$ cat src/rtl/fp_pkg.sv
// Shared half-precision helpers for ip_fp_addsub, its result buffer and benches.
// Word layout {sign, exponent, fraction}; status bit indices for the 8-bit status.
package fp_pkg;

  localparam int unsigned P_EXP_D  = 5;
  localparam int unsigned P_FRAC_D = 10;
  localparam int unsigned P_BIAS_D = 15;

  localparam int unsigned ST_ZERO    = 0;
  localparam int unsigned ST_INF     = 1;
  localparam int unsigned ST_INVALID = 2;
  localparam int unsigned ST_TINY    = 3;
  localparam int unsigned ST_HUGE    = 4;
  localparam int unsigned ST_INEXACT = 5;
  localparam int unsigned ST_HUGEINT = 6;
  localparam int unsigned ST_COMP    = 7;

  function automatic int unsigned word_w(input int unsigned exp_w, input int unsigned frac_w);
    return 1 + exp_w + frac_w;
  endfunction

  // Words are passed zero-extended to 64 bits so one function serves any format.
  function automatic logic is_nan(input logic [63:0] word, input int unsigned exp_w,
                                  input int unsigned frac_w);
    logic [63:0] frac_mask;
    logic [63:0] exp_mask;
    frac_mask = (64'd1 << frac_w) - 64'd1;
    exp_mask  = ((64'd1 << exp_w) - 64'd1) << frac_w;
    return ((word & exp_mask) == exp_mask) && ((word & frac_mask) != 64'd0);
  endfunction

  function automatic logic [63:0] canon_nan(input int unsigned exp_w, input int unsigned frac_w);
    logic [63:0] exp_mask;
    exp_mask = ((64'd1 << exp_w) - 64'd1) << frac_w;
    return exp_mask | (64'd1 << (frac_w - 1));
  endfunction

endpackage

$ cat src/rtl/fp_sync_fifo.sv
// Synchronous FIFO with registered head data, empty and full flags.
// Pointers carry one extra wrap bit; push is ignored when full, pop when empty.
module fp_sync_fifo #(
  parameter int unsigned W     = 24,
  parameter int unsigned DEPTH = 4
) (
  input  logic         clk,
  input  logic         rst_n,
  input  logic         push,
  input  logic         pop,
  input  logic [W-1:0] din,
  output logic [W-1:0] dout,
  output logic         empty,
  output logic         full
);

  localparam int unsigned AW = $clog2(DEPTH);
  localparam int unsigned PW = AW + 1;

  logic [W-1:0]  mem [DEPTH];
  logic [PW-1:0] rd_ptr, wr_ptr, rd_nxt, wr_nxt;
  logic          do_push, do_pop;

  always_comb begin
    do_push = push && !full;
    do_pop  = pop && !empty;
    rd_nxt  = rd_ptr + PW'(do_pop);
    wr_nxt  = wr_ptr + PW'(do_push);
  end

  always_ff @(posedge clk) begin
    if (do_push) mem[wr_ptr[AW-1:0]] <= din;
  end

  // Head register tracks the next head; a slot written this cycle forwards din.
  always_ff @(posedge clk) begin
    if (!rst_n) begin
      rd_ptr <= '0;
      wr_ptr <= '0;
      dout   <= '0;
      empty  <= 1'b1;
      full   <= 1'b0;
    end else begin
      rd_ptr <= rd_nxt;
      wr_ptr <= wr_nxt;
      if (do_push && (rd_nxt == wr_ptr)) dout <= din;
      else                               dout <= mem[rd_nxt[AW-1:0]];
      empty <= (rd_nxt == wr_nxt);
      full  <= (rd_nxt[AW] != wr_nxt[AW]) && (rd_nxt[AW-1:0] == wr_nxt[AW-1:0]);
    end
  end

endmodule

$ cat src/rtl/fp_addsub_result_buf.sv
// Result buffer behind ip_fp_addsub: FIFO with valid/ready output, sticky flags, counters.
// Optional macro FP_NAN_CANON_EN stores every NaN result as the canonical quiet NaN.
module fp_addsub_result_buf
  import fp_pkg::*;
#(
  parameter int unsigned P_EXP   = P_EXP_D,
  parameter int unsigned P_FRAC  = P_FRAC_D,
  parameter int unsigned P_BIAS  = P_BIAS_D,
  parameter int unsigned P_WORD  = word_w(P_EXP, P_FRAC),
  parameter int unsigned P_DEPTH = 4,
  parameter int unsigned P_CNT_W = 16
) (
  input  logic               clk,
  input  logic               rst_n,
  input  logic               in_vld,
  input  logic [P_WORD-1:0]  in_z,
  input  logic [7:0]         in_status,
  output logic               in_rdy,
  output logic               out_vld,
  input  logic               out_rdy,
  output logic [P_WORD-1:0]  out_z,
  output logic [7:0]         out_status,
  output logic [7:0]         flags,
  input  logic               flags_clr,
  output logic [P_CNT_W-1:0] res_cnt,
  output logic [P_CNT_W-1:0] drop_cnt
);

  localparam int unsigned EW = P_WORD + 8;

  // Elaboration-time guard on the parameter set.
  if ((P_BIAS != (2 ** (P_EXP - 1)) - 1) || (P_DEPTH < 2) ||
      ((P_DEPTH & (P_DEPTH - 1)) != 0)) begin : g_param_chk
    $error("fp_addsub_result_buf: inconsistent P_BIAS or P_DEPTH");
  end

  logic              push, drop, pop;
  logic              fifo_full, fifo_empty;
  logic [P_WORD-1:0] z_store;
  logic [EW-1:0]     head;

  always_comb begin
    push = in_vld && !fifo_full;
    drop = in_vld && fifo_full;
    pop  = !fifo_empty && out_rdy;
  end

`ifdef FP_NAN_CANON_EN
  always_comb begin
    z_store = in_z;
    if (is_nan(64'(in_z), P_EXP, P_FRAC)) z_store = P_WORD'(canon_nan(P_EXP, P_FRAC));
  end
`else
  always_comb z_store = in_z;
`endif

  fp_sync_fifo #(
    .W     (EW),
    .DEPTH (P_DEPTH)
  ) u_fifo (
    .clk   (clk),
    .rst_n (rst_n),
    .push  (push),
    .pop   (pop),
    .din   ({z_store, in_status}),
    .dout  (head),
    .empty (fifo_empty),
    .full  (fifo_full)
  );

  always_comb begin
    in_rdy     = !fifo_full;
    out_vld    = !fifo_empty;
    out_z      = head[EW-1:8];
    out_status = head[7:0];
  end

  // Clear takes effect before the OR so a simultaneous push survives.
  always_ff @(posedge clk) begin
    if (!rst_n) flags <= '0;
    else        flags <= (flags_clr ? 8'h00 : flags) | (push ? in_status : 8'h00);
  end

  always_ff @(posedge clk) begin
    if (!rst_n) begin
      res_cnt  <= '0;
      drop_cnt <= '0;
    end else begin
      if (push && (res_cnt != '1))  res_cnt  <= res_cnt + P_CNT_W'(1);
      if (drop && (drop_cnt != '1)) drop_cnt <= drop_cnt + P_CNT_W'(1);
    end
  end

endmodule
$ cat config.mk
export PLATFORM = ihp-sg13g2
export DESIGN_NAME = fp_addsub_result_buf
export DESIGN_NICKNAME = d
export VERILOG_FILES = /design/src/rtl/fp_pkg.sv /design/src/rtl/fp_sync_fifo.sv /design/src/rtl/fp_addsub_result_buf.sv
export SDC_FILE = /design/constraint.sdc
export NUM_CORES = 1
export LEC_CHECK = 0
export BUFFER_PORTS_ARGS = -buffer_cell sg13g2_buf_2
export CAP_MARGIN = 40
export CORE_MARGIN = 20
export CORE_UTILIZATION = 60
export CTS_CLUSTER_SIZE = 8
export DETAILED_ROUTE_END_ITERATION = 6
export PLACE_DENSITY_LB_ADDON = 0.25
export REMOVE_ABC_BUFFERS = 1
export SLEW_MARGIN = 20
export SYNTH_ARGS = -nofsm -noshare
export SYNTH_HDL_FRONTEND = slang
export SYNTH_SLANG_ARGS = --single-unit
$ cat constraint.sdc
create_clock -name clk -period 2.95 [get_ports clk]
set_input_delay 0.1475 -clock clk [delete_from_list [all_inputs] [get_ports clk]]
set_output_delay 0.1475 -clock clk [all_outputs]
set_load 0.05 [all_outputs]
==> impl_results.md, run 1 <==
* Number of antenna diodes at 0
* Number of buffers and inverters on the critical path at 6
* Starting DRC count in detailed routing at around 260
* Clock tree from TritonCTS: built
* Placed wire-length estimate at 21.8 mm
* CTS max path bufs at 3
* Share of the clock period used by the worst path after layout at 0.701
* Number of tap instances at 0
* Number of storage elements in the synthesis netlist at 168
* Area of the placeable core at about 0.027 mm²
* Die footprint at 0.0422 mm²
* Netlist area before placement at between 0.015 and 0.02 mm²
* Input/output buffers at 94
* Average instance area after synthesis at 18.9 µm²
* Cell Chain, Critical Path: buf_1, buf_1, buf_1, buf_1, buf_1, buf_1, mux2_1, nor2_1, or3_1, a221oi_1, mux2_1
* Final Slew Violations at 0
* Depth of the CTS H-tree at 5
* Horiz. Die Dim at 205 µm
* Max IR drop VDD at 4.18 mV
* Sequential element share of the synthesized area at 0.501
* TritonRoute pass-1 iters at 4
* Placed cell areas at roughly 0.018 mm²
* Crit-path leading delay family: buffers and inverters
* Distinct cell type count after synthesis at 33
* Total count of hold-check failures in the final report at 0
* Number of global-route vias before repair at between 7,000 and 8,000
* Cell occurring most often along the worst timing path: buf_1
* Syn-to-layout area delta at 22.9%
* Clock latency of the later-clocked register in the worst-skew pair at 0.38 ns
* Number of placed instances with taps included at ~1,100
* Total Wirelength at 29.7 mm
* Status: finished, violations left
* Antenna Violating Nets Remaining at 0
* Slew Limit Headroom at 0.684
* Crit path required time at 3.20 ns
* Violated checks: fanout limit
* Startpoint type of the worst setup path: flop
* Xor and xnor area share after synthesis at 0.0265
* Crit. End Element: flop
* Post-Place Worst Slack at slightly above 0.9 ns
* Instance count of the mapped netlist at ~870
* Cell Count, Final, Fillers Out at ~1,200
* Mux share of post-synthesis cell area at 0.161
* Simple-gate share of the synthesized area at 0.202
* Post-route standard cell area excluding fillers at 0.0202 mm²
* Drt via density at 5.77
* Layout Skew at 0.0184 ns
* Power density over the cells at 380 mW/mm²
* Pin count of the biggest net entering global routing at 17
* Clock Root Buffer: buf_8
* CTS-repair resized insts at 0
* Global route total overflow at 0
* Top Ports at 95
* Minimum period implied by the final worst setup slack at a little over 2 ns
* Arrival time at the worst endpoint at 2.32 ns
* Nets@finish at 1,229
* Setup repair after global routing missed its margin: false
* Number of max-fanout violations in the final report at 1
* Worst Max-Slew Pin Slew at between 0.7 and 0.8 ns
* Clock net sink count at 168
* Clock-pin slew on the worst setup and hold paths at about 0.030 ns
* Synth Warn # at 1
* Maxcap violations at 0
* Global-route wire length before repair at about 47 mm
* Antenna violations before repair at 0
* Via count of the routed design at 6,958
* Static leakage power at 555 nW
* DRC violation count after routing at 0
* CP max stage delay at 0.24 ns
* WL per Instance at approximately 25 µm
* Number of endpoints failing setup at the final stage at 0
* Dominant combinational cell family by area after synthesis: simple AND/OR/NAND/NOR gates
* All-layer global routing usage at 0.0949
* Initial standard-cell utilization of the core at 0.612
* Crit Path Max Fanout at 8
* Post-CTS Hold Buffers at 23
* Worst setup path category: flop to flop
* Final worst setup slack at 0.881 ns
* Weighted congestion reported at the end of routability-driven placement at 0.508
* Number of CTS-inserted buffers at 49
* Die boundary height at 205 µm
* Layout cell share with drive strength beyond 1 at 0.127
* Peak Freq at 483 MHz
* CP max stage cell: dfrbpq_1
* Tightest Hold Check Type: input port to flop
* FP Rows at between 40 and 50
* Compound-Gate Fraction of Synth Area at 0.0514
* Postcts setup bufs at 0
-- Yosys cell counts --
cell	n	area [µm²]
nor2_1	88	639
nor2b_2	1	12.7
xnor2_1	24	348
buf_1	51	370
or2_1	13	118
dfrbpq_1	168	8230
and3_1	4	50.8
mux2_1	146	2650
buf_2	25	227
o21ai_1	5	45.4
buf_8	3	70.8
nor4_1	7	76.2
buf_4	7	102
a22oi_1	8	86.8
nor2_2	1	10.9
nand4_1	8	87.1
nand2_1	7	50.8
inv_1	14	76.2
nor2b_1	3	27.2
nor3_1	86	780
a221oi_1	26	377
nor4_2	3	65.3
nand3_1	24	218
nand2b_1	20	181
nand3b_1	3	38.1
and2_1	32	290
xor2_1	6	87.1
a21oi_1	13	118
buf_16	2	90.7
or3_1	48	610
a21o_1	17	216
and4_1	4	58.1
tiehi	1	7.26
-- layer usage --
| layer | global-route usage | vias to the layer above | wire (µm) |
|---|---|---|---|
| Metal5 | 0 | - | 0 |
| Metal4 | 0.000533 | 0 | 622 |
| Metal3 | 0.146 | 127 | 12700 |
| Metal2 | 0.245 | 3138 | 16400 |
| Metal1 | - | 3693 | - |
-- cell type report --
class	instances	area, µm²
clock buffer	49	1500
clock inverter	8	43.5
fill	1133	6660
inverter	14	76.2
multi-input combinational	597	7240
sequential	168	8230
tie	168	1220
timing repair buffer	202	1860
-- worst register-to-register path: stages, from the launching register on --
cell and delay (ns):
dfrbpq_1 0.24, buf_1 0.19, buf_1 0.18, buf_1 0.20
buf_1 0.18, buf_1 0.17, buf_1 0.19, mux2_1 0.15
nor2_1 0.04, or3_1 0.15, a221oi_1 0.14, mux2_1 0.12
-- final timing paths --
kind	startpoint	to	slack [ns]	depth (start not counted)
setup / recovery	u_fifo.rd_ptr[1]	u_fifo.dout[10]	0.88	11
hold / removal	in_status[1]	u_fifo.mem[1][1]	0.04	2
setup reg to reg	u_fifo.rd_ptr[1]	u_fifo.dout[10]	0.88	11
hold reg to reg	u_fifo.mem[1][18]	u_fifo.mem[1][18]	0.32	1
-- placed cells by master (no fill, tap or decap), types with 24 or more instances in the layout --
master and instances:
or3_1 48, a221oi_1 26, buf_8 33, mux2_1 146, buf_2 98, buf_1 80
nor3_1 86, nand3_1 24, xnor2_1 24, and2_1 32, tiehi 168, nor2_1 88
dfrbpq_1 168
-- stage by stage --
| stage | setup TNS (ns) | hold WS, ns | util | power (W) |
|---|---|---|---|---|
| CTS | 0 | 0.0356 | 0.752 | 0.00768 |
| floorplan | -7.22 | 0.233 | - | 0.00497 |
| global route | 0 | 0.00193 | 0.752 | 0.00793 |
| detailed placement | 0 | 0.309 | 0.680 | 0.00529 |
| global placement | 0 | 0.302 | 0.680 | 0.00525 |
| finish | 0 | 0.0431 | 0.752 | 0.00766 |
-- cells by family after synthesis --
logic type,after synthesis
DFF,168
AOI/OAI and AO/OA,69
muxes,146
xor gates and xnor gates,30
and+or+nand+nor,352
other,1
buffers and inverters,102
-- registers in the layout (all words and copies together), names as in the netlist, 3 cells and up --
signal and count:
u_fifo.rd_ptr 3, u_fifo.dout 24, u_fifo.wr_ptr 3, drop_cnt 16, res_cnt 16, u_fifo.mem 96, flags 8
-- power by group --
| group | switching (W) | internal [W] |
|---|---|---|
| sequential | 0.000213 | 0.00381 |
| combinational | 0.000618 | 0.000666 |
| clock | 0.000737 | 0.00162 |
| total | 0.00157 | 0.00609 |
(Power assumes the default switching activity.)
==> run 2: changes to the inputs <==
- CORE_UTILIZATION: 60 -> 54
- clock period: 2.95 -> 1.8 ns (I/O delays scaled with it)
==> impl_results.md, run 2 (synthesis gave the netlist of run 1 again) <==
* Status: finished, violations left
* Violated checks: fanout limit
* FP Rows at 45 (+4.7%)
* Number of global-route vias before repair at 7,268 (+2.4%)
* Total count of hold-check failures in the final report at 0 (unchanged)
* R2r startpoint: u_fifo.rd_ptr[1]
* Clock latency of the later-clocked register in the worst-skew pair at 0.37 ns (about the same)
* Weighted congestion reported at the end of routability-driven placement at 0.496 (-2.4%)
* Top Ports at 95 (unchanged)
* Endpoint of the most critical register-to-register path: u_fifo.dout[15]
* Power density over the cells at 619 mW/mm² (+63%)
* Number of CTS-inserted buffers at 49 (unchanged)
* Nets@finish at 1,246 (+1.4%)
* Initial standard-cell utilization of the core at 0.555 (-0.0562)
* Worst setup path category: flop to flop
* Layout cell share with drive strength beyond 1 at 0.132 (+0.00560)
* Number of antenna diodes at 0 (unchanged)
* Number of max-fanout violations in the final report at 1 (unchanged)
* Die footprint at 0.0459 mm² (+8.9%)
* Static leakage power at 710 nW (+28%)
* Worst Max-Slew Pin Slew at 0.354 ns (-0.438 ns)
* Max IR drop VDD at 5.79 mV (+39%)
* Crit path required time at 2.06 ns (-1.14 ns)
* Antenna violations before repair at 0 (unchanged)
* Max layer used: Metal4
* Global route total overflow at 0 (unchanged)
* Drt via density at 5.69 (-1.4%)
* Hold wc startpoint: in_vld
* Maxcap violations at 0 (unchanged)
* WL per Instance at 24.7 µm (+0.31%)
* Clock-pin slew on the worst setup and hold paths at 0.03 ns (about the same)
* Starting DRC count in detailed routing at 335 (+30%)
* Minimum period implied by the final worst setup slack at 1.56 ns (-0.505 ns)
* Register-to-register path setup slack at 0.24 ns (-0.65 ns)
* Pin count of the biggest net entering global routing at 17 (unchanged)
* Number of endpoints failing setup at the final stage at 0 (unchanged)
* CTS max path bufs at 3 (unchanged)
* Clock Root Buffer: buf_8
* Crit. End Element: flop
* Syn-to-layout area delta at 23.9%
* Detail Route Metal4 WL at 829 µm (+33%)
* Antenna Violating Nets Remaining at 0 (unchanged)
* TritonRoute pass-1 iters at 5 (+1)
* Hold Crit Endpoint: drop_cnt[0]
* Share of the clock period used by the worst path after layout at 0.869 (+0.168)
* Highest-count cells in the layout ignoring fill and taps: 168 x dfrbpq_1, 168 x tiehi, 146 x mux2_1, 107 x buf_2, 88 x nor2_1
* Placed wire-length estimate at 22.2 mm (+1.9%)
* Via count of the routed design at 6,960 (+0.029%)
* Startpoint type of the worst setup path: flop
* Clock tree from TritonCTS: built
* Cell Count, Final, Fillers Out at 1,223 (+1.4%)
* DRC violation count after routing at 0 (unchanged)
* Global-route wire length before repair at 48.2 mm (+2.5%)
* Total power draw at 0.0126 W (+65%)
* Setup repair after global routing missed its margin: false
* Crit Path Max Fanout at 7 (-1)
* WHS Path Cells at 4 (+2)
* Arrival time at the worst endpoint at 1.82 ns (-0.50 ns)
* Final core utilization at 0.688 (-0.0635)
* Area of the placeable core at 0.0296 mm² (+10%)
* Metal2 layer wirelength in the final routing at 16.3 mm (-0.86%)
* Routed wire length on Metal3 at 13.1 mm (+3.5%)
* All-layer global routing usage at 0.0894 (-0.00548)
* Clock net sink count at 168 (unchanged)
* Slew Limit Headroom at 0.859 (+0.175)
* Tightest Hold Check Type: input port to flop
* Layout Skew at 0.00508 ns (-0.0133 ns)
* Peak Freq at 639 MHz (+32%)
* Final Slew Violations at 0 (unchanged)
* Horiz. Die Dim at 214 µm (+4.4%)
* Input/output buffers at 94 (unchanged)
* Number of placed instances with taps included at 1,141 (+1.3%)
* Total Wirelength at 30.3 mm (+1.7%)
* CTS-repair resized insts at 0 (unchanged)
* Flip-flop count of the largest register, all copies and words added at 96 (unchanged)
* Worst reg2reg path depth at 8 (-3)
* Depth of the CTS H-tree at 5 (unchanged)
* Die boundary height at 214 µm (+4.4%)
* Number of tap instances at 0 (unchanged)
[run 2: critical path, stage by stage (launching register included)]
cell and delay [ns]:
dfrbpq_1 0.26, buf_2 0.17, buf_1 0.19, buf_1 0.20, mux2_1 0.16, nor2_1 0.04, or3_1 0.15, a221oi_1 0.16
mux2_1 0.13
[run 2: final cells by class]
cell class | instances | area, µm²
Timing Repair Buffer | 219 | 2030
Clock inverter | 8 | 43.5
Sequential cell | 168 | 8230
Inverter | 14 | 76.2
Fill cell | 1379 | 9220
Multi-Input combinational cell | 597 | 7240
Clock buffer | 49 | 1500
Tie cell | 168 | 1220
[run 2: power by group]
group	internal, W	switching, W
Sequential	0.00624	0.000352
Clock	0.00265	0.00124
Combinational	0.00111	0.00101
[run 2: worst max-delay path by stage]
stage	to	start	cells after the start	slack, ns
4_1_cts	u_fifo.dout[15]	u_fifo.rd_ptr[1]	8	0.23
3_3_place_gp	u_fifo.dout[15]	u_fifo.rd_ptr[1]	8	0.28
6_report	u_fifo.dout[15]	u_fifo.rd_ptr[1]	8	0.24
2_1_floorplan	u_fifo.dout[0]	u_fifo.rd_ptr[1]	5	-1.45
3_5_place_dp	u_fifo.dout[15]	u_fifo.rd_ptr[1]	8	0.25
5_1_grt	u_fifo.dout[15]	u_fifo.rd_ptr[1]	8	0.12
[run 2: layer usage]
metal | track usage | up-vias
Metal1 | - | 3721
Metal2 | 0.227 | 3086
Metal3 | 0.140 | 153
Metal5 | 0 | -
Metal4 | 0 | 0
[run 2: repair_timing]
item,CTS,global route
hold endpoints to repair,115,0
setup buffers,0,0
hold buffers,25,0
setup endpoints to repair,0,0
[run 2: per-stage QoR]
step | setup TNS [ns] | hold WS (ns) | setup WS, ns | cell area (µm²)
floorplan | -45.87 | 0.176 | -1.45 | 16800
global placement | 0 | 0.265 | 0.279 | 18400
detailed placement | 0 | 0.268 | 0.248 | 18400
CTS | 0 | 0.0127 | 0.227 | 20300
global route | 0 | 0.0136 | 0.116 | 20300
finish | 0 | 0.0226 | 0.236 | 20300
